The PDK used here is IHP SG13G2 with a modified .lib file: the timing, capacitance and power values were changed, while the .lef, .gds and wire RC files are unchanged. All results below are for the modified .lib, and differ from what the original PDK gives.

<file path="src/rtl/tube_event_reader_if.sv">
// ---------------------------------------------------------------------------
// tube_event_reader_if
// Byte stream from the tube event reader toward the readout host.
//   out_data   8  frame byte
//   out_valid  1  out_data holds a byte for the host
//   out_ready  1  host takes the byte on a clock edge where valid && ready
// Handshake: a byte moves on every rising clk edge where out_valid and
// out_ready are both high. Once out_valid rises it stays high, and out_data
// stays constant, until that transfer happens. out_ready may change freely.
// ---------------------------------------------------------------------------
interface tube_event_reader_if;
  logic [7:0] out_data;
  logic       out_valid;
  logic       out_ready;

  modport master (output out_data, output out_valid, input out_ready);
  modport slave  (input out_data, input out_valid, output out_ready);
endinterface

</file>
<file path="src/rtl/tube_event_reader.sv">
// ---------------------------------------------------------------------------
// tube_event_reader
// Reader end of the tube counter path. On each event it snapshots the 8-bit
// coincidence count of every tube and streams one framed packet to the host:
//   HDR_BYTE, event number, tube[0] .. tube[N_TUBES-1], checksum
// The checksum is the XOR of the event-number byte and all tube bytes.
// Once the host has taken the checksum, tube_clr is pulsed for CLR_CYCLES
// cycles so the counters start the next event from zero.
// Ports:
//   clk         system clock, rising edge
//   clr         asynchronous active-high reset
//   event_done  1-cycle pulse, tube counters finished for this event
//   tube_data   tube counts, tube i at [8*i+7:8*i]
//   bus         byte stream to the host (master side)
//   tube_clr    clear pulse to all tube counters
//   busy        high from event capture until the clear pulse ends
//   evt_count   frames completed, wraps 255 -> 0
//   drop_count  events ignored while busy, saturates at 255
//   dbg_state   current FSM state
// ---------------------------------------------------------------------------
module tube_event_reader #(
  parameter int          N_TUBES    = 8,
  parameter logic [7:0]  HDR_BYTE   = 8'hA5,
  parameter int          CLR_CYCLES = 2
) (
  input  logic                   clk,
  input  logic                   clr,
  input  logic                   event_done,
  input  logic [8*N_TUBES-1:0]   tube_data,
  tube_event_reader_if.master    bus,
  output logic                   tube_clr,
  output logic                   busy,
  output logic [7:0]             evt_count,
  output logic [7:0]             drop_count,
  output logic [2:0]             dbg_state
);

  localparam int IDX_W = (N_TUBES > 1) ? $clog2(N_TUBES) : 1;
  localparam int CNT_W = (CLR_CYCLES > 1) ? $clog2(CLR_CYCLES) : 1;
  localparam logic [IDX_W-1:0] LAST_IDX = IDX_W'(N_TUBES - 1);
  localparam logic [CNT_W-1:0] LAST_CNT = CNT_W'(CLR_CYCLES - 1);

  typedef enum logic [2:0] {
    S_IDLE  = 3'd0,
    S_HDR   = 3'd1,
    S_EVN   = 3'd2,
    S_DATA  = 3'd3,
    S_CKSUM = 3'd4,
    S_CLEAR = 3'd5
  } state_t;

  state_t                 state_q, state_d;
  logic [8*N_TUBES-1:0]   snap_q, snap_d;
  logic [IDX_W-1:0]       idx_q, idx_d;
  logic [CNT_W-1:0]       cnt_q, cnt_d;
  logic [7:0]             cksum_q, cksum_d;
  logic [7:0]             evt_q, evt_d;
  logic [7:0]             drop_q, drop_d;

  logic                   valid_c;
  logic [7:0]             byte_c;
  logic                   tube_clr_c;

  always_ff @(posedge clk or posedge clr) begin
    if (clr) begin
      state_q <= S_IDLE;
      snap_q  <= '0;
      idx_q   <= '0;
      cnt_q   <= '0;
      cksum_q <= 8'h00;
      evt_q   <= 8'h00;
      drop_q  <= 8'h00;
    end else begin
      state_q <= state_d;
      snap_q  <= snap_d;
      idx_q   <= idx_d;
      cnt_q   <= cnt_d;
      cksum_q <= cksum_d;
      evt_q   <= evt_d;
      drop_q  <= drop_d;
    end
  end

  always_comb begin
    state_d    = state_q;
    snap_d     = snap_q;
    idx_d      = idx_q;
    cnt_d      = cnt_q;
    cksum_d    = cksum_q;
    evt_d      = evt_q;
    drop_d     = drop_q;
    valid_c    = 1'b0;
    byte_c     = 8'h00;
    tube_clr_c = 1'b0;

    // Any event outside IDLE (CLEAR included) is counted and ignored.
    if (event_done && (state_q != S_IDLE) && (drop_q != 8'hFF)) begin
      drop_d = drop_q + 8'd1;
    end

    case (state_q)
      S_IDLE: begin
        if (event_done) begin
          snap_d  = tube_data;
          cksum_d = 8'h00;
          state_d = S_HDR;
        end
      end
      S_HDR: begin
        valid_c = 1'b1;
        byte_c  = HDR_BYTE;
        if (bus.out_ready) begin
          state_d = S_EVN;
        end
      end
      S_EVN: begin
        valid_c = 1'b1;
        byte_c  = evt_q;
        if (bus.out_ready) begin
          cksum_d = cksum_q ^ evt_q;
          idx_d   = '0;
          state_d = S_DATA;
        end
      end
      S_DATA: begin
        valid_c = 1'b1;
        byte_c  = snap_q[idx_q*8 +: 8];
        if (bus.out_ready) begin
          cksum_d = cksum_q ^ byte_c;
          if (idx_q == LAST_IDX) begin
            state_d = S_CKSUM;
          end else begin
            idx_d = idx_q + 1'b1;
          end
        end
      end
      S_CKSUM: begin
        valid_c = 1'b1;
        byte_c  = cksum_q;
        if (bus.out_ready) begin
          evt_d   = evt_q + 8'd1;
          cnt_d   = '0;
          state_d = S_CLEAR;
        end
      end
      S_CLEAR: begin
        tube_clr_c = 1'b1;
        if (cnt_q == LAST_CNT) begin
          state_d = S_IDLE;
        end else begin
          cnt_d = cnt_q + 1'b1;
        end
      end
      default: begin
        state_d = S_IDLE;
      end
    endcase
  end

  assign bus.out_data  = byte_c;
  assign bus.out_valid = valid_c;
  assign tube_clr      = tube_clr_c;
  // busy and tube_clr both fall on the CLEAR -> IDLE transition.
  assign busy          = (state_q != S_IDLE);
  assign evt_count     = evt_q;
  assign drop_count    = drop_q;
  assign dbg_state     = state_q;

endmodule

</file>
<file path="src/flat_wrapper.sv">
// flat-port wrapper written by rule: the top's interface ports become plain ports
module tube_event_reader_flat 
#(
  parameter int          N_TUBES    = 8,
  parameter logic [7:0]  HDR_BYTE   = 8'hA5,
  parameter int          CLR_CYCLES = 2
)
  (clk, clr, event_done, tube_data, tube_clr, busy, evt_count, drop_count, dbg_state, bus_out_data, bus_out_valid, bus_out_ready);
  tube_event_reader_if bus_i ();
  input  logic clk;
  input  logic clr;
  input  logic event_done;
  input  logic [8*N_TUBES-1:0] tube_data;
  output logic tube_clr;
  output logic busy;
  output logic [7:0] evt_count;
  output logic [7:0] drop_count;
  output logic [2:0] dbg_state;
  output wire logic [$bits(bus_i.out_data)-1:0] bus_out_data;
  output wire logic [$bits(bus_i.out_valid)-1:0] bus_out_valid;
  input wire logic [$bits(bus_i.out_ready)-1:0] bus_out_ready;
  assign bus_out_data = bus_i.out_data;
  assign bus_out_valid = bus_i.out_valid;
  assign bus_i.out_ready = bus_out_ready;
  tube_event_reader #(.N_TUBES(N_TUBES), .HDR_BYTE(HDR_BYTE), .CLR_CYCLES(CLR_CYCLES)) u_core (.clk(clk), .clr(clr), .event_done(event_done), .tube_data(tube_data), .bus(bus_i), .tube_clr(tube_clr), .busy(busy), .evt_count(evt_count), .drop_count(drop_count), .dbg_state(dbg_state));
endmodule
</file>
<file path="config.mk">
export PLATFORM = ihp-sg13g2
export DESIGN_NAME = tube_event_reader_flat
export DESIGN_NICKNAME = d
export VERILOG_FILES = /design/src/rtl/tube_event_reader_if.sv /design/src/rtl/tube_event_reader.sv /design/src/flat_wrapper.sv
export SDC_FILE = /design/constraint.sdc
export NUM_CORES = 1
export LEC_CHECK = 0
export ABC_AREA = 1
export BUFFER_PORTS_ARGS = -buffer_cell sg13g2_buf_2
export CAP_MARGIN = 0
export CORE_ASPECT_RATIO = 1.5
export CORE_MARGIN = 24
export CORE_UTILIZATION = 35
export CTS_BUF_LIST = sg13g2_buf_8
export CTS_CLUSTER_SIZE = 4
export DETAILED_ROUTE_END_ITERATION = 7
export LIB_FILES = /design/modified/sg13g2_stdcell_typ_1p20V_25C.lib
export PLACE_DENSITY = 0.53
export SETUP_SLACK_MARGIN = 0.05
export SLEW_MARGIN = 30
export SYNTH_ARGS = -nofsm -noshare
export SYNTH_HDL_FRONTEND = slang
export SYNTH_SLANG_ARGS = --single-unit
</file>
<file path="constraint.sdc">
create_clock -name clk -period 6.95 [get_ports clk]
set_input_delay 1.0425 -clock clk [delete_from_list [all_inputs] [get_ports clk]]
set_output_delay 1.0425 -clock clk [all_outputs]
set_load 0.1 [all_outputs]
</file>
<file path="ihp-sg13g2_excerpts/config.mk">
# From ihp-sg13g2/config.mk (excerpt)
# A value set with ?= is a default, which the design's own settings replace.
export DONT_USE_CELLS += \
sg13g2_lgcp_1 \
sg13g2_sighold \
sg13g2_slgcp_1 \
sg13g2_dfrbp_2
export IO_PLACER_V ?= Metal2
export IO_PLACER_H ?= Metal3
export MIN_ROUTING_LAYER    ?= Metal2
export MAX_ROUTING_LAYER    ?= Metal5
</file>
<file path="ihp-sg13g2_excerpts/tech.lef">
# From ihp-sg13g2/lef/sg13g2_tech.lef (excerpt)
LAYER Metal2
  TYPE ROUTING ;
  DIRECTION VERTICAL ;
  PITCH 0.48 ;
  WIDTH 0.20 ;
END Metal2
LAYER Metal3
  TYPE ROUTING ;
  DIRECTION HORIZONTAL ;
  PITCH 0.42 ;
  WIDTH 0.20 ;
END Metal3
LAYER Metal4
  TYPE ROUTING ;
  DIRECTION VERTICAL ;
  PITCH 0.48 ;
  WIDTH 0.20 ;
END Metal4
LAYER Metal5
  TYPE ROUTING ;
  DIRECTION HORIZONTAL ;
  PITCH 0.42 ;
  WIDTH 0.20 ;
END Metal5
# From ihp-sg13g2/lef/sg13g2_stdcell.lef (excerpt)
SITE CoreSite
  CLASS CORE ;
  SIZE 0.48 BY 3.78 ;
END CoreSite
</file>
<file path="ihp-sg13g2_excerpts/setRC.tcl">
# From ihp-sg13g2/setRC.tcl (excerpt)
# kohm/um and pF/um, for estimates until the routed wires are extracted.
set_layer_rc -layer Metal2 -resistance 2.53519E-03 -capacitance 1.69121E-04
set_layer_rc -layer Metal3 -resistance 1.54329E-03 -capacitance 1.82832E-04
set_layer_rc -layer Metal4 -resistance 6.31424E-04 -capacitance 1.66454E-04
set_layer_rc -layer Metal5 -resistance 6.84051E-04 -capacitance 8.57431E-05
set_wire_rc -signal -resistance 2.07259E-03 -capacitance 1.73072E-04
set_wire_rc -clock -resistance 2.48603E-03 -capacitance 1.44812E-04
</file>
<file path="ihp-sg13g2_excerpts/modified/cells.lib">
/* modified .lib: these are not the original PDK's values */
/* Excerpt of the modified library that the flow read. Cells: for some kinds of gate, the type with
   the most instances after synthesis of the first run. Some cells of the worst setup path after
   layout of the first run are included. Delay tables are given for some arcs of that path, cut to
   the rows and columns near its slews and loads. Of an arc's conditions, only those that set its
   delay on the path are kept. Further tables are examples, with their first few index points only.
   Everything else is left out. */
/* /design/modified/sg13g2_stdcell_typ_1p20V_25C.lib (modified) */
library (sg13g2_stdcell_typ_1p20V_25C) {
  delay_model : table_lookup;
  capacitive_load_unit (1,pf);
  leakage_power_unit : "1pW";
  time_unit : "1ns";
  voltage_unit : "1V";
  nom_voltage : 1.2;
  power_lut_template (POWER_7x7ds1) {
    variable_1 : input_transition_time;
    variable_2 : total_output_net_capacitance;
  }
  lu_table_template (TIMING_DELAY_7x7ds1) {
    variable_1 : input_net_transition;
    variable_2 : total_output_net_capacitance;
  }
  power_lut_template (passive_POWER_7x1ds1) {
    variable_1 : input_transition_time;
  }
  cell (sg13g2_a21oi_1) {
    area : 9.072;
    cell_leakage_power : 138.517;
    pin (Y) {
      direction : "output";
      function : "!((A1*A2)+B1)";
      max_capacitance : 0.3;
      internal_power () {
        related_pin : "B1";
        rise_power (POWER_7x7ds1) {
          index_1 ("0.0186, 0.0966");
          index_2 ("0.001, 0.0234, 0.039");
          values ( \
            "0.00291031, 0.00349098, 0.00343741", \
            "0.00283317, 0.00316801, 0.00323034" \
          );
        }
      }
    }
    pin (A1) {
      direction : "input";
      capacitance : 0.00295364;
      rise_capacitance : 0.0029262;
      fall_capacitance : 0.00298108;
    }
    pin (A2) {
      direction : "input";
      capacitance : 0.0029885;
      rise_capacitance : 0.0030339;
      fall_capacitance : 0.0029431;
    }
    pin (B1) {
      direction : "input";
      capacitance : 0.00282072;
      rise_capacitance : 0.00288982;
      fall_capacitance : 0.00275163;
    }
  }
  cell (sg13g2_a221oi_1) {
    area : 14.5152;
    pin (Y) {
      direction : "output";
      function : "!((A1*A2)+(B1*B2)+C1)";
      max_capacitance : 0.3;
      timing () {
        related_pin : "B2";
        timing_sense : negative_unate;
        timing_type : combinational;
        when : "(A1 * !A2 * B1 * !C1)";
        cell_rise (TIMING_DELAY_7x7ds1) {
          index_1 ("0.174, 0.3294");
          index_2 ("0.001, 0.0234");
          values ( \
            "0.162214, 0.375271", \
            "0.195761, 0.428469" \
          );
        }
      }
    }
    pin (A1) {
      direction : "input";
      capacitance : 0.00290722;
      rise_capacitance : 0.00288242;
      fall_capacitance : 0.00293201;
    }
    pin (A2) {
      direction : "input";
      capacitance : 0.00294242;
      rise_capacitance : 0.00298974;
      fall_capacitance : 0.00289511;
    }
    pin (B1) {
      direction : "input";
      capacitance : 0.00286604;
      rise_capacitance : 0.00285789;
      fall_capacitance : 0.00287419;
    }
    pin (B2) {
      direction : "input";
      capacitance : 0.00296018;
      rise_capacitance : 0.00302354;
      fall_capacitance : 0.00289682;
    }
    pin (C1) {
      direction : "input";
      capacitance : 0.00279878;
      rise_capacitance : 0.0028747;
      fall_capacitance : 0.00272286;
    }
  }
  cell (sg13g2_buf_2) {
    area : 9.072;
    pin (X) {
      direction : "output";
      function : "A";
      max_capacitance : 0.6;
      timing () {
        related_pin : "A";
        timing_sense : positive_unate;
        timing_type : combinational;
        cell_fall (TIMING_DELAY_7x7ds1) {
          index_1 ("0.0186, 0.0966");
          index_2 ("0.078, 0.1296");
          values ( \
            "0.287025, 0.391637", \
            "0.355577, 0.460125" \
          );
        }
      }
    }
    pin (A) {
      direction : "input";
      capacitance : 0.00269784;
      rise_capacitance : 0.00274289;
      fall_capacitance : 0.00265279;
    }
  }
  cell (sg13g2_buf_8) {
    area : 23.5872;
    cell_leakage_power : 782.74;
    pin (X) {
      direction : "output";
      function : "A";
      max_capacitance : 2.4;
    }
    pin (A) {
      direction : "input";
      capacitance : 0.00882275;
      rise_capacitance : 0.00897012;
      fall_capacitance : 0.0086754;
    }
  }
  cell (sg13g2_dfrbpq_1) {
    area : 48.9888;
    cell_leakage_power : 561.568;
    pin (Q) {
      direction : "output";
      function : "IQ";
      max_capacitance : 0.3;
      timing () {
        related_pin : "CLK";
        timing_sense : non_unate;
        timing_type : rising_edge;
        cell_rise (TIMING_DELAY_7x7ds1) {
          index_1 ("0.0186, 0.0966");
          index_2 ("0.0234, 0.039, 0.0648");
          values ( \
            "0.381076, 0.45558, 0.579196", \
            "0.446687, 0.52139, 0.644391" \
          );
        }
      }
    }
    pin (CLK) {
      direction : "input";
      capacitance : 0.0026312;
      rise_capacitance : 0.00282088;
      fall_capacitance : 0.00240989;
      internal_power () {
        rise_power (passive_POWER_7x1ds1) {
          index_1 ("0.0186, 0.0966, 0.174");
          values ( \
            "0.0123724, 0.0119398, 0.0119693" \
          );
        }
      }
    }
    pin (D) {
      direction : "input";
      capacitance : 0.00134864;
      rise_capacitance : 0.00133905;
      fall_capacitance : 0.00135823;
    }
    pin (RESET_B) {
      direction : "input";
      capacitance : 0.00483233;
      rise_capacitance : 0.00484176;
      fall_capacitance : 0.00482446;
    }
    ff (IQ,IQN) {
      clear : "RESET_B'";
      clocked_on : "CLK";
      next_state : "D";
    }
  }
  cell (sg13g2_inv_1) {
    area : 5.4432;
    cell_leakage_power : 92.6147;
    pin (Y) {
      direction : "output";
      function : "!(A)";
      max_capacitance : 0.3;
      timing () {
        related_pin : "A";
        timing_sense : negative_unate;
        timing_type : combinational;
        cell_fall (TIMING_DELAY_7x7ds1) {
          index_1 ("0.0186, 0.0966, 0.174");
          index_2 ("0.001, 0.0234");
          values ( \
            "0.023264, 0.0844134", \
            "0.0464305, 0.137884", \
            "0.058976, 0.177717" \
          );
        }
      }
    }
    pin (A) {
      direction : "input";
      capacitance : 0.00275275;
      rise_capacitance : 0.00280243;
      fall_capacitance : 0.00270308;
    }
  }
  cell (sg13g2_mux2_1) {
    area : 18.144;
    cell_leakage_power : 197.071;
    pin (X) {
      direction : "output";
      function : "(!S*A0)+(S*A1)";
      max_capacitance : 0.3;
      timing () {
        related_pin : "A0";
        timing_sense : positive_unate;
        timing_type : combinational;
        cell_rise (TIMING_DELAY_7x7ds1) {
          index_1 ("0.0186, 0.0966, 0.174");
          index_2 ("0.001, 0.0234");
          values ( \
            "0.104979, 0.198819", \
            "0.152169, 0.246451", \
            "0.184282, 0.27975" \
          );
        }
      }
      internal_power () {
        related_pin : "S";
        rise_power (POWER_7x7ds1) {
          index_1 ("0.0186, 0.0966, 0.174");
          index_2 ("0.001, 0.0234, 0.039");
          values ( \
            "0.00798756, 0.00832249, 0.00834669", \
            "0.00790718, 0.00822512, 0.00827651", \
            "0.00787972, 0.00813536, 0.00818957" \
          );
        }
      }
    }
    pin (A0) {
      direction : "input";
      capacitance : 0.00219663;
      rise_capacitance : 0.00223018;
      fall_capacitance : 0.00216308;
    }
    pin (A1) {
      direction : "input";
      capacitance : 0.00227884;
      rise_capacitance : 0.00231225;
      fall_capacitance : 0.00224543;
    }
    pin (S) {
      direction : "input";
      capacitance : 0.00398974;
      rise_capacitance : 0.00402631;
      fall_capacitance : 0.00395318;
    }
  }
  cell (sg13g2_nand2_1) {
    area : 7.2576;
    cell_leakage_power : 116.994;
    pin (Y) {
      direction : "output";
      function : "!(A*B)";
      max_capacitance : 0.3;
    }
    pin (A) {
      direction : "input";
      capacitance : 0.00225103;
      rise_capacitance : 0.00228356;
      fall_capacitance : 0.00221849;
    }
    pin (B) {
      direction : "input";
      capacitance : 0.00232293;
      rise_capacitance : 0.0024149;
      fall_capacitance : 0.00223096;
    }
  }
  cell (sg13g2_nand3_1) {
    area : 9.072;
    pin (Y) {
      direction : "output";
      function : "!(A*B*C)";
      max_capacitance : 0.3;
      timing () {
        related_pin : "A";
        timing_sense : negative_unate;
        timing_type : combinational;
        cell_fall (TIMING_DELAY_7x7ds1) {
          index_1 ("0.0966, 0.174");
          index_2 ("0.001, 0.0234, 0.039");
          values ( \
            "0.111767, 0.3495, 0.500185", \
            "0.137869, 0.40625, 0.559916" \
          );
        }
      }
    }
    pin (A) {
      direction : "input";
      capacitance : 0.00224622;
      rise_capacitance : 0.00227428;
      fall_capacitance : 0.00221816;
    }
    pin (B) {
      direction : "input";
      capacitance : 0.0023474;
      rise_capacitance : 0.00242963;
      fall_capacitance : 0.00226517;
    }
    pin (C) {
      direction : "input";
      capacitance : 0.00232375;
      rise_capacitance : 0.0024182;
      fall_capacitance : 0.00222931;
    }
  }
  cell (sg13g2_nor2_1) {
    area : 7.2576;
    cell_leakage_power : 90.3866;
    pin (Y) {
      direction : "output";
      function : "!(A+B)";
      max_capacitance : 0.3;
      timing () {
        related_pin : "A";
        timing_sense : negative_unate;
        timing_type : combinational;
        cell_rise (TIMING_DELAY_7x7ds1) {
          index_1 ("0.0186, 0.0966, 0.174");
          index_2 ("0.001, 0.0234");
          values ( \
            "0.0729893, 0.300876", \
            "0.114162, 0.35503", \
            "0.136534, 0.402281" \
          );
        }
      }
    }
    pin (A) {
      direction : "input";
      capacitance : 0.00212848;
      rise_capacitance : 0.00210853;
      fall_capacitance : 0.00214843;
    }
    pin (B) {
      direction : "input";
      capacitance : 0.00204334;
      rise_capacitance : 0.00209494;
      fall_capacitance : 0.00199174;
    }
  }
  cell (sg13g2_o21ai_1) {
    area : 9.072;
    cell_leakage_power : 113.976;
    pin (Y) {
      direction : "output";
      function : "!((A1+A2)*B1)";
      max_capacitance : 0.3;
      timing () {
        related_pin : "B1";
        timing_sense : negative_unate;
        timing_type : combinational;
        when : "(!A1 * A2)";
        cell_rise (TIMING_DELAY_7x7ds1) {
          index_1 ("0.0186, 0.0966");
          index_2 ("0.001, 0.0234, 0.039");
          values ( \
            "0.039317, 0.155795, 0.234227", \
            "0.074988, 0.220884, 0.301021" \
          );
        }
      }
    }
    pin (A1) {
      direction : "input";
      capacitance : 0.00330412;
      rise_capacitance : 0.0033949;
      fall_capacitance : 0.00321334;
    }
    pin (A2) {
      direction : "input";
      capacitance : 0.00327379;
      rise_capacitance : 0.00345699;
      fall_capacitance : 0.00309059;
    }
    pin (B1) {
      direction : "input";
      capacitance : 0.00314544;
      rise_capacitance : 0.00323363;
      fall_capacitance : 0.00305725;
    }
  }
  cell (sg13g2_xnor2_1) {
    area : 14.5152;
    cell_leakage_power : 157.761;
    pin (Y) {
      direction : "output";
      function : "!(A^B)";
      max_capacitance : 0.3;
      timing () {
        related_pin : "A";
        timing_sense : non_unate;
        timing_type : combinational;
        cell_rise (TIMING_DELAY_7x7ds1) {
          index_1 ("0.0186, 0.0966, 0.174");
          index_2 ("0.001, 0.0234");
          values ( \
            "0.0750666, 0.257253", \
            "0.113074, 0.301645", \
            "0.136685, 0.339986" \
          );
        }
      }
    }
    pin (A) {
      direction : "input";
      capacitance : 0.00579044;
      rise_capacitance : 0.00582463;
      fall_capacitance : 0.00575626;
    }
    pin (B) {
      direction : "input";
      capacitance : 0.00524096;
      rise_capacitance : 0.0052629;
      fall_capacitance : 0.00521902;
    }
  }
}
</file>
The following results are with the modified .lib, not the original.
# ---- Word level (Yosys, flattened, before mapping)
# Index checks and enable logic that the tools add are counted.
dict set report word_totals {
  reg_bits 95
  out_inout_bits 30
  wordCells 65
}
dict set report classes {
  add_sub_neg 4
  n_eq_ne 15
  shift 1
  mux 22
  bitwise_logic 2
  reduce_logical 14
}
# operator n
set ops {}
lappend ops {{$shiftx A64 B7 Y8} 1}
lappend ops {{$pmux W8 S4} 1}
lappend ops {{$mux W3} 10}
lappend ops {{$mux W8} 3}
lappend ops {{$pmux W8 S3} 1}
lappend ops {{$pmux W3 S6} 1}
lappend ops {{$add A8 B1 Y8 const B} 2}
lappend ops {{$xor A8 B8 Y8} 2}
lappend ops {{$ne A2 B2 Y1 const B} 6}
lappend ops {{$eq A3 B3 Y1 const B} 3}
lappend ops {{$ne A8 B8 Y1 const B} 1}
lappend ops {{$reduce_and A4 Y1} 2}
lappend ops {{$reduce_and A7 Y1} 1}
lappend ops {{$eq A3 B2 Y1 const B} 2}
lappend ops {{$pmux W3 S2} 1}
lappend ops {{$reduce_and A2 Y1} 3}
lappend ops {{$reduce_bool A3 Y1} 2}
lappend ops {{$mux W1} 4}
lappend ops {{$ne A2 B1 Y1 const B} 2}
lappend ops {{$reduce_bool A2 Y1} 2}
lappend ops {{$reduce_or A4 Y1} 1}
lappend ops {{$add A3 B1 Y3 const B} 1}
lappend ops {{$eq A3 B1 Y1 const B} 1}
lappend ops {{$logic_not A3 Y1} 1}
lappend ops {{other kinds (3)} 4}

# ---- Depth between registers and ports, before layout
# Gate-level depths: netlist of the first run.
dict set report logic_depth {
  depth_word 4
  ltp_mapped 15
  mapped_depth_nobuf 12
}

# ---- Worst setup path before layout of the first run
# No wires, ideal clock.
dict set report synth_path {
  path_kind {reg2reg}
  from {reg u_core.state_q[2] (netlist: u_core.dbg_state[2])}
  to {reg u_core.state_q[1] (netlist: u_core.dbg_state[1])}
  arrival_ns 3.832
  required_time_ns 6.710
  path_slack_ns 2.878
  path_stages_with_launch 9
  synth_period_minus_slack_ns 4.072
  path_cell_list {dfrbpq_1 buf_8 inv_1 nor3_1 nand2b_1 o21ai_1 nor4_2 nor2_1 a21oi_1}
}
dict set report synth_via {
  elab_chain_cells 3
  elab_cells_between_ends 15
  cone_classes {eq/ne (12); mux (1); reduce/logical (2)}
}
# item line
set synth_lines {}
lappend synth_lines {{from (decl)} tube_event_reader.sv:52} ;# state_t state_q, state_d;
lappend synth_lines {{from (signal assigned)} tube_event_reader.sv:74} ;# state_q <= state_d;
lappend synth_lines {{$eq A3 B3 Y1 (tied with other cells)} tube_event_reader.sv:101} ;# case (state_q)
lappend synth_lines {{$ne A2 B1 Y1 (no source line) or $ne A2 B2 Y1 (tied branches)} --}
lappend synth_lines {{$reduce_and A7 Y1 (no source line)} --}
# Several ways; a longest one is shown, not always the timed one.
# A chain may end at the register's enable or synchronous reset.

# ---- Final worst setup path of the first run
dict set report layout_path {
  from {reg u_core.idx_q[0]}
  to {out bus_out_data[0]}
}
dict set report layout_via {
  elab_chain_cells 2
}
# item line
set layout_lines {}
lappend layout_lines {{from (decl)} tube_event_reader.sv:54} ;# logic [IDX_W-1:0] idx_q, idx_d;
lappend layout_lines {{from (signal assigned)} tube_event_reader.sv:76} ;# idx_q <= idx_d;
lappend layout_lines {{$shiftx A64 B7 Y8} tube_event_reader.sv:127} ;# byte_c = snap_q[idx_q*8 +: 8];
lappend layout_lines {{$pmux W8 S4} tube_event_reader.sv:101}
lappend layout_lines {{to (decl)} flat_wrapper.sv:19} ;# output wire logic [$bits(bus_i.out_data)-1:0] bus_out_data;
# No other way between the ends.

# ---- Cells and area after synthesis of the first run, for the excerpt's cell types
# cell_type n total_area_um2
set synth_cells_by_type {}
lappend synth_cells_by_type {dfrbpq_1 95 4653.9}
lappend synth_cells_by_type {inv_1 71 386.5}
lappend synth_cells_by_type {a21oi_1 63 571.5}
lappend synth_cells_by_type {nand2_1 60 435.5}
lappend synth_cells_by_type {mux2_1 51 925.3}
lappend synth_cells_by_type {o21ai_1 31 281.2}
lappend synth_cells_by_type {nor2_1 18 130.6}
lappend synth_cells_by_type {nand3_1 17 154.2}
lappend synth_cells_by_type {buf_8 15 353.8}
lappend synth_cells_by_type {a221oi_1 8 116.1}
lappend synth_cells_by_type {buf_2 8 72.6}
lappend synth_cells_by_type {xnor2_1 7 101.6}
lappend synth_cells_by_type {{other types (15)} 59 660.2}
lappend synth_cells_by_type {total 503 8843.2}

# ---- Slew, load and delay along the final worst setup path of the first run
# With extracted wires. A load is pins plus wire; the timer also models wire resistance, so a delay can differ from the table's value at that load.
dict set report layout_path_start {
  path_kind {reg2out}
  launch_clock_arrival_ns 0.4674
}
# cell_type pins edge_in_out input_wire_delay_ns input_slew_ns load_cap_pF cell_delay_ns
set layout_arcs {}
lappend layout_arcs {dfrbpq_1 {CLK -> Q} {rise -> rise} 0.0000 0.0641 0.0258 0.4308}
lappend layout_arcs {buf_1 {A -> X} {rise -> rise} 0.0003 0.1902 0.0188 0.2916}
lappend layout_arcs {buf_1 {A -> X} {rise -> rise} 0.0002 0.1569 0.0178 0.2718}
lappend layout_arcs {buf_1 {A -> X} {rise -> rise} 0.0001 0.1492 0.0273 0.3180}
lappend layout_arcs {a21oi_1 {A2 -> Y} {rise -> fall} 0.0001 0.2142 0.0038 0.1172}
lappend layout_arcs {o21ai_1 {B1 -> Y} {fall -> rise} 0.0000 0.0669 0.0055 0.0887}
lappend layout_arcs {nand3_1 {A -> Y} {rise -> fall} 0.0001 0.1549 0.0143 0.2864}
lappend layout_arcs {a221oi_1 {B2 -> Y} {fall -> rise} 0.0003 0.2480 0.0063 0.2307}
lappend layout_arcs {inv_1 {A -> Y} {rise -> fall} 0.0001 0.1679 0.0047 0.0771}
lappend layout_arcs {buf_2 {A -> X} {fall -> fall} 0.0000 0.0531 0.1055 0.3717}
dict set report layout_path_end {
  arrival_ns 2.9542
  required_time_ns 5.9075
  path_slack_ns 2.9534
}

The following results are with the modified .lib, not the original.
==> flow_summary.ini, run 1 <==
[outcome]
run_status = finished, violations left
failed_checks = fanout limit

[routing]
wl_metal3_mm = 8.58
routed_wl_mm = 19.8
ant_nets = 0
wl_per_cell_um = 31.2
vias = 3791
firstDrtPassIters = 4
drc = 0
routed-wl-metal4_um = 559
wl_metal2_mm = 10.6
drt_iter0_markers = 225
viasPerCell = 5.98

[job]
maxCapViolCount = 0

[power_and_ir_drop]
vdd_ir_drop_max_uv = 5420
internal_power_w = 0.00164
seqPwrFrac_pct = 53.1
leakagePower_nw = 1520
p_switching_w = 0.000821
combPwrFrac_pct = 35.4
clock_power_share_pct = 11.5
switching_share_pct = 33.3
powerDensity_mw_per_mm2 = 248

[clock_network]
cts_made_buffers = 17
ctsHoldBuffers = 0
cts-htree-levels = 4
clock-sinks = 95
cts_tree = built
post-cts-setup-buffers = 0
post_cts_resized = 0
clk_pin_slew_ns = 0.07
clk_path_buf_depth = 2
insertion_delay_ns = 0.47
cts_root_buffer = buf_8

[timing]
drv_slew = 0
drv_fanout = 1
hold_viol = 0
rsz0062_at_grt = no
relSlewSlack_pct = 79.5
finClkSkew_ns = 0.00813
timing.setup.tns_ns = 0
tightest_slew_ns = 0.514
timing.fmax_mhz = 250
fin_crit_sh_pct = 57.5
fin_crit_ns = 4.00
setup_viol = 0

[setup_path]
required_ns = 5.91
critPathMaxFanout = 7
arrival_ns = 2.95
start_kind = register
crit_type = reg2out
r2r_cells = 9
cp-end-kind = output port

[place]
io_buffer_count = 97
hpwl_mm = 16.5
placed_cells_incl_taps = 616
gp_congestion = 0.530

[synth]
ys_warn_count = 1
syn-instance-count = 503
avgSynthCellArea_um2 = 17.6
synth_area_mm2 = 0.00884
synth_cell_types = 27
synth.most_common_cell = dfrbpq_1
yosys-top-cells-area = dfrbpq_1 (53%), mux2_1 (10%), a21oi_1 (6.5%)
synth_nets = 571
synth_common_cells = dfrbpq_1 (95), inv_1 (71), a21oi_1 (63), nand2_1 (60), mux2_1 (51)
synth-seq-cells = 95
yosysTopAreaCell = dfrbpq_1
synthFlopType = dfrbpq_1
seq_area_frac_synth_pct = 52.6
netlist.area_leader.share_pct = 52.6

[floorplanning]
die_x_um = 178
core_area_mm2 = 0.0245
taps = 0
initial_core_util_pct = 36.1
ios = 98
row_count = 50
die_area_mm2 = 0.0431
die-height_um = 243

[grt]
grt_usage_pct = 6.40
grt_pass1_vias = 4060
grt-ovfl-total = 0
grt_max_degree = 17
grt_pass1_wl_mm = 29.4
antenna_found_initial = 0

[layout]
layout-drive-gt1-share_pct = 21.3
final_nets = 703
num_antenna_cells = 0
area_growth_pct = 12.6
stdcell_count = 634

[worst_hold_path]
worstHoldPathType = reg2reg
holdPathStages = 2
metal layers:
| layer | vias up | track usage (%) | share of wire, % |
|---|---|---|---|
| Metal2 | 1728 | 16.8 | 54 |
| Metal1 | 1996 | - | - |
| Metal4 | 0 | 0.0835 | 2.8 |
| Metal3 | 67 | 9.49 | 43 |
| Metal5 | - | 0 | 0 |
worst max-delay path, stage by stage, from the launching register on:
cell and delay [ns]:
dfrbpq_1 0.43, buf_1 0.29, buf_1 0.27, buf_1 0.32, a21oi_1 0.12, o21ai_1 0.09, nand3_1 0.29, a221oi_1 0.23
inv_1 0.08, buf_2 0.37
stage by stage:
| step | setup WS (ns) | power (W) | util [%] | cell area, um^2 | hold slack [ns] |
|---|---|---|---|---|---|
| 2_1_floorplan | 2.88 | 0.00202 | - | 8840 | 0.432 |
| 3_3_place_gp | 3.48 | 0.00220 | 39.0 | 9550 | 0.450 |
| 3_5_place_dp | 3.44 | 0.00221 | 39.0 | 9550 | 0.462 |
| 4_1_cts | 2.93 | 0.00249 | 40.7 | 9960 | 0.496 |
| 5_1_grt | 2.66 | 0.00260 | 40.7 | 9960 | 0.541 |
| 6_report | 2.95 | 0.00247 | 40.7 | 9960 | 0.487 |
worst paths after layout:
path / from / endpoint / slack (ns)
max in group asynchronous: clr / u_core.snap_q[48]$_DFFE_PP0P_ / 4.05
min in group asynchronous: clr / u_core.snap_q[25]$_DFFE_PP0P_ / 1.02
min reg2reg: u_core.cnt_q$_DFFE_PP0P_ / u_core.cnt_q$_DFFE_PP0P_ / 0.49
max: u_core.idx_q[0]$_DFFE_PP0P_ / bus_out_data[0] / 2.95
max reg2reg: u_core.dbg_state[2]$_DFFE_PP0P_ / u_core.snap_q[13]$_DFFE_PP0P_ / 3.83
min: u_core.cnt_q$_DFFE_PP0P_ / u_core.cnt_q$_DFFE_PP0P_ / 0.49
registers in the layout, summed over array words and instances, names as in the netlist:
signal	cells
u_core.cksum_q	8
u_core.cnt_q	1
u_core.dbg_state	3
u_core.drop_count	8
u_core.evt_count	8
u_core.idx_q	3
u_core.snap_q	64
cell type report:
| cell class | count | area (um^2) |
|---|---|---|
| clock buffer | 17 | 401 |
| clock inverter | 1 | 5.44 |
| fill | 1542 | 14500 |
| inverter | 75 | 423 |
| multi-input combinational | 306 | 3280 |
| sequential | 95 | 4650 |
| timing repair buffer | 140 | 1190 |
kinds of logic after synthesis:
group	count (synthesis)	share of synthesized area [%]
muxes	51	10.5
AOI/OAI and AO/OA	115	12.8
and+or+nand+nor	129	12.1
xor gates and xnor gates	11	1.81
buffers and inverters	102	10.3
DFF	95	52.6
power groups by stage:
stage	clock network, W	logic (W)	registers [W]
after floorplan	0	0.000625	0.00140
after global placement	0	0.000869	0.00133
after detailed placement	0	0.000877	0.00133
after CTS	0.000291	0.000880	0.00132
after global routing	0.000309	0.000954	0.00133
final	0.000283	0.000873	0.00131
placed cells by master, fill, tap and decap left out, types with 3 or more instances in the layout:
cell	instances
a221oi_1	8
nand2_2	4
inv_1	72
nand3_1	17
nor2_2	8
buf_8	17
xnor2_1	7
a21o_1	4
buf_1	43
nor2_1	18
buf_2	97
nor2b_1	8
a21oi_2	3
a22oi_1	6
mux2_1	51
o21ai_1	31
nand2b_1	8
nand2_1	60
a21oi_1	63
xor2_1	4
nor3_1	3
dfrbpq_1	95
(Power assumes the default switching activity.)
==> run 2, diff against run 1 <==
==> constraint.sdc (replaced) <==
create_clock -name clk -period 3.7 [get_ports clk]
set_input_delay 0.555 -clock clk [delete_from_list [all_inputs] [get_ports clk]]
set_output_delay 0.555 -clock clk [all_outputs]
set_load 0.1 [all_outputs]
The following results are with the modified .lib, not the original.
==> flow_summary.ini, run 2 (same netlist as run 1, synthesis figures left out) <==
[layout]
regMostFlops = u_core.snap_q
final_nets = 708
layout-drive-gt1-share_pct = 21.4
num_antenna_cells = 0
final_common_cell = buf_2
area_growth_pct = 13.1
largest_register_ff_count = 64
layout_common_cells = buf_2 (98), dfrbpq_1 (95), inv_1 (72), a21oi_1 (63), nand2_1 (60)

[worst_hold_path]
min_to = u_core.snap_q[59]$_DFFE_PP0P_
hp-start = tube_data[59]
worstHoldPathType = in2reg
holdPathStages = 2

[timing]
finClkSkew_ns = 0.00625
drv_slew = 0
fin_crit_sh_pct = 88.9
fin_crit_ns = 3.29
hold_viol = 0
tightest_slew_ns = 0.582
rsz0062_at_grt = no
setup_viol = 0
timing.setup.tns_ns = 0
relSlewSlack_pct = 76.8
timing.fmax_mhz = 304
drv_fanout = 1
setup_ws_ns = 0.412

[clock_network]
clk_path_buf_depth = 2
cts_root_buffer = buf_8
clk_pin_slew_ns = 0.06
insertion_delay_ns = 0.47
post-cts-setup-buffers = 0
ctsHoldBuffers = 0
cts_made_buffers = 17
cts-htree-levels = 4
post_cts_resized = 0
clock-sinks = 95
cts_tree = built

[job]
maxCapViolCount = 0

[routing]
vias = 3840
drt_iter0_markers = 200
routed_wl_mm = 19.5
wl_metal2_mm = 10.2
routed-wl-metal4_um = 587
viasPerCell = 6.01
wl_per_cell_um = 30.5
wl_metal3_mm = 8.69
firstDrtPassIters = 5
drc = 0
ant_nets = 0

[floorplanning]
taps = 0
row_count = 50
die-height_um = 243
die_x_um = 178
die_area_mm2 = 0.0431
ios = 98
core_area_mm2 = 0.0245
initial_core_util_pct = 36.1

[grt]
grt_pass1_wl_mm = 29.2
grt_usage_pct = 6.34
grt_pass1_vias = 4043
grt_max_degree = 17
grt-ovfl-total = 0
antenna_found_initial = 0

[power_and_ir_drop]
p_total_w = 0.00461
powerDensity_mw_per_mm2 = 461
vdd_ir_drop_max_uv = 5540
leakagePower_nw = 1510

[setup_path]
crit_type = reg2out
start_kind = register
arrival_ns = 2.73
r2r-start = u_core.dbg_state[1]$_DFFE_PP0P_
r2r_slack_ns = 0.95
required_ns = 3.14
cp-end-kind = output port
critPathMaxFanout = 8
r2r_cells = 8
worstReg2RegEnd = u_core.snap_q[31]$_DFFE_PP0P_

[outcome]
failed_checks = fanout limit
run_status = finished, violations left

[place]
gp_congestion = 0.533
io_buffer_count = 97
dp_slack_ns = 0.920
hpwl_mm = 16.1
[run 2: cell count changes in the layout (fill, tap and decap cells not counted)]
cell | before | now
buf_2 | 97 | 98
buf_1 | 43 | 47
nor3_1 | 3 | 2
nor3_2 | 0 | 1
[run 2: area by class of cell]
type                    count  area (um^2)
fillers                  1546        14500
flip-flops and latches     95         4650
multi-input cells         306         3290
repair buffers            145         1230
inverters                  75          423
clock buffers              17          401
clock inverters             1         5.44
[run 2: worst max-delay path, stage by stage, from the launching register on]
cell and delay, ns:
dfrbpq_1 0.48, buf_1 0.37, buf_1 0.34, a21oi_1 0.11, o21ai_1 0.09, nand3_1 0.23
a221oi_1 0.20, inv_1 0.07, buf_2 0.37
[run 2: routing by layer]
metal   vias up  part of all wire (%)  global-route usage, %
Metal1     2005                     -                      -
Metal5        -                 0.041                      0
Metal2     1758                    52                   15.9
Metal3       75                    45                   9.98
Metal4        2                   3.0                 0.0730
[run 2: how the worst max path moves through the flow]
| stage | from | to | slack (ns) | depth (start not counted) |
|---|---|---|---|---|
| 3_5_place_dp | u_core.dbg_state[1]$_DFFE_PP0P_ | u_core.snap_q[31]$_DFFE_PP0P_ | 0.92 | 8 |
| 6_report | u_core.idx_q[0]$_DFFE_PP0P_ | bus_out_data[2] | 0.41 | 8 |
| 5_1_grt | u_core.idx_q[0]$_DFFE_PP0P_ | bus_out_data[4] | 0.15 | 8 |
| 4_1_cts | u_core.idx_q[0]$_DFFE_PP0P_ | bus_out_data[4] | 0.41 | 8 |
| 2_1_floorplan | u_core.dbg_state[2]$_DFFE_PP0P_ | bus_out_valid | 0.38 | 7 |
| 3_3_place_gp | u_core.dbg_state[1]$_DFFE_PP0P_ | u_core.snap_q[50]$_DFFE_PP0P_ | 0.97 | 8 |
[run 2: report_power, final]
part	total (W)	internal [W]	switching, W
combinational	0.00163	0.000548	0.00108
clock	0.000525	0.000278	0.000246
sequential	0.00246	0.00226	0.000203
[run 2: per-stage QoR]
| stage | area [um^2] | util (%) | std cells | hold slack (ns) |
|---|---|---|---|---|
| 3_5_place_dp | 9600 | 39.2 | 621 | 0.464 |
| 2_1_floorplan | 8850 | - | 503 | 0.432 |
| 6_report | 10000 | 40.8 | 639 | 0.380 |
| 4_1_cts | 10000 | 40.8 | 639 | 0.351 |
| 5_1_grt | 10000 | 40.8 | 639 | 0.323 |
| 3_3_place_gp | 9600 | 39.2 | 621 | 0.451 |
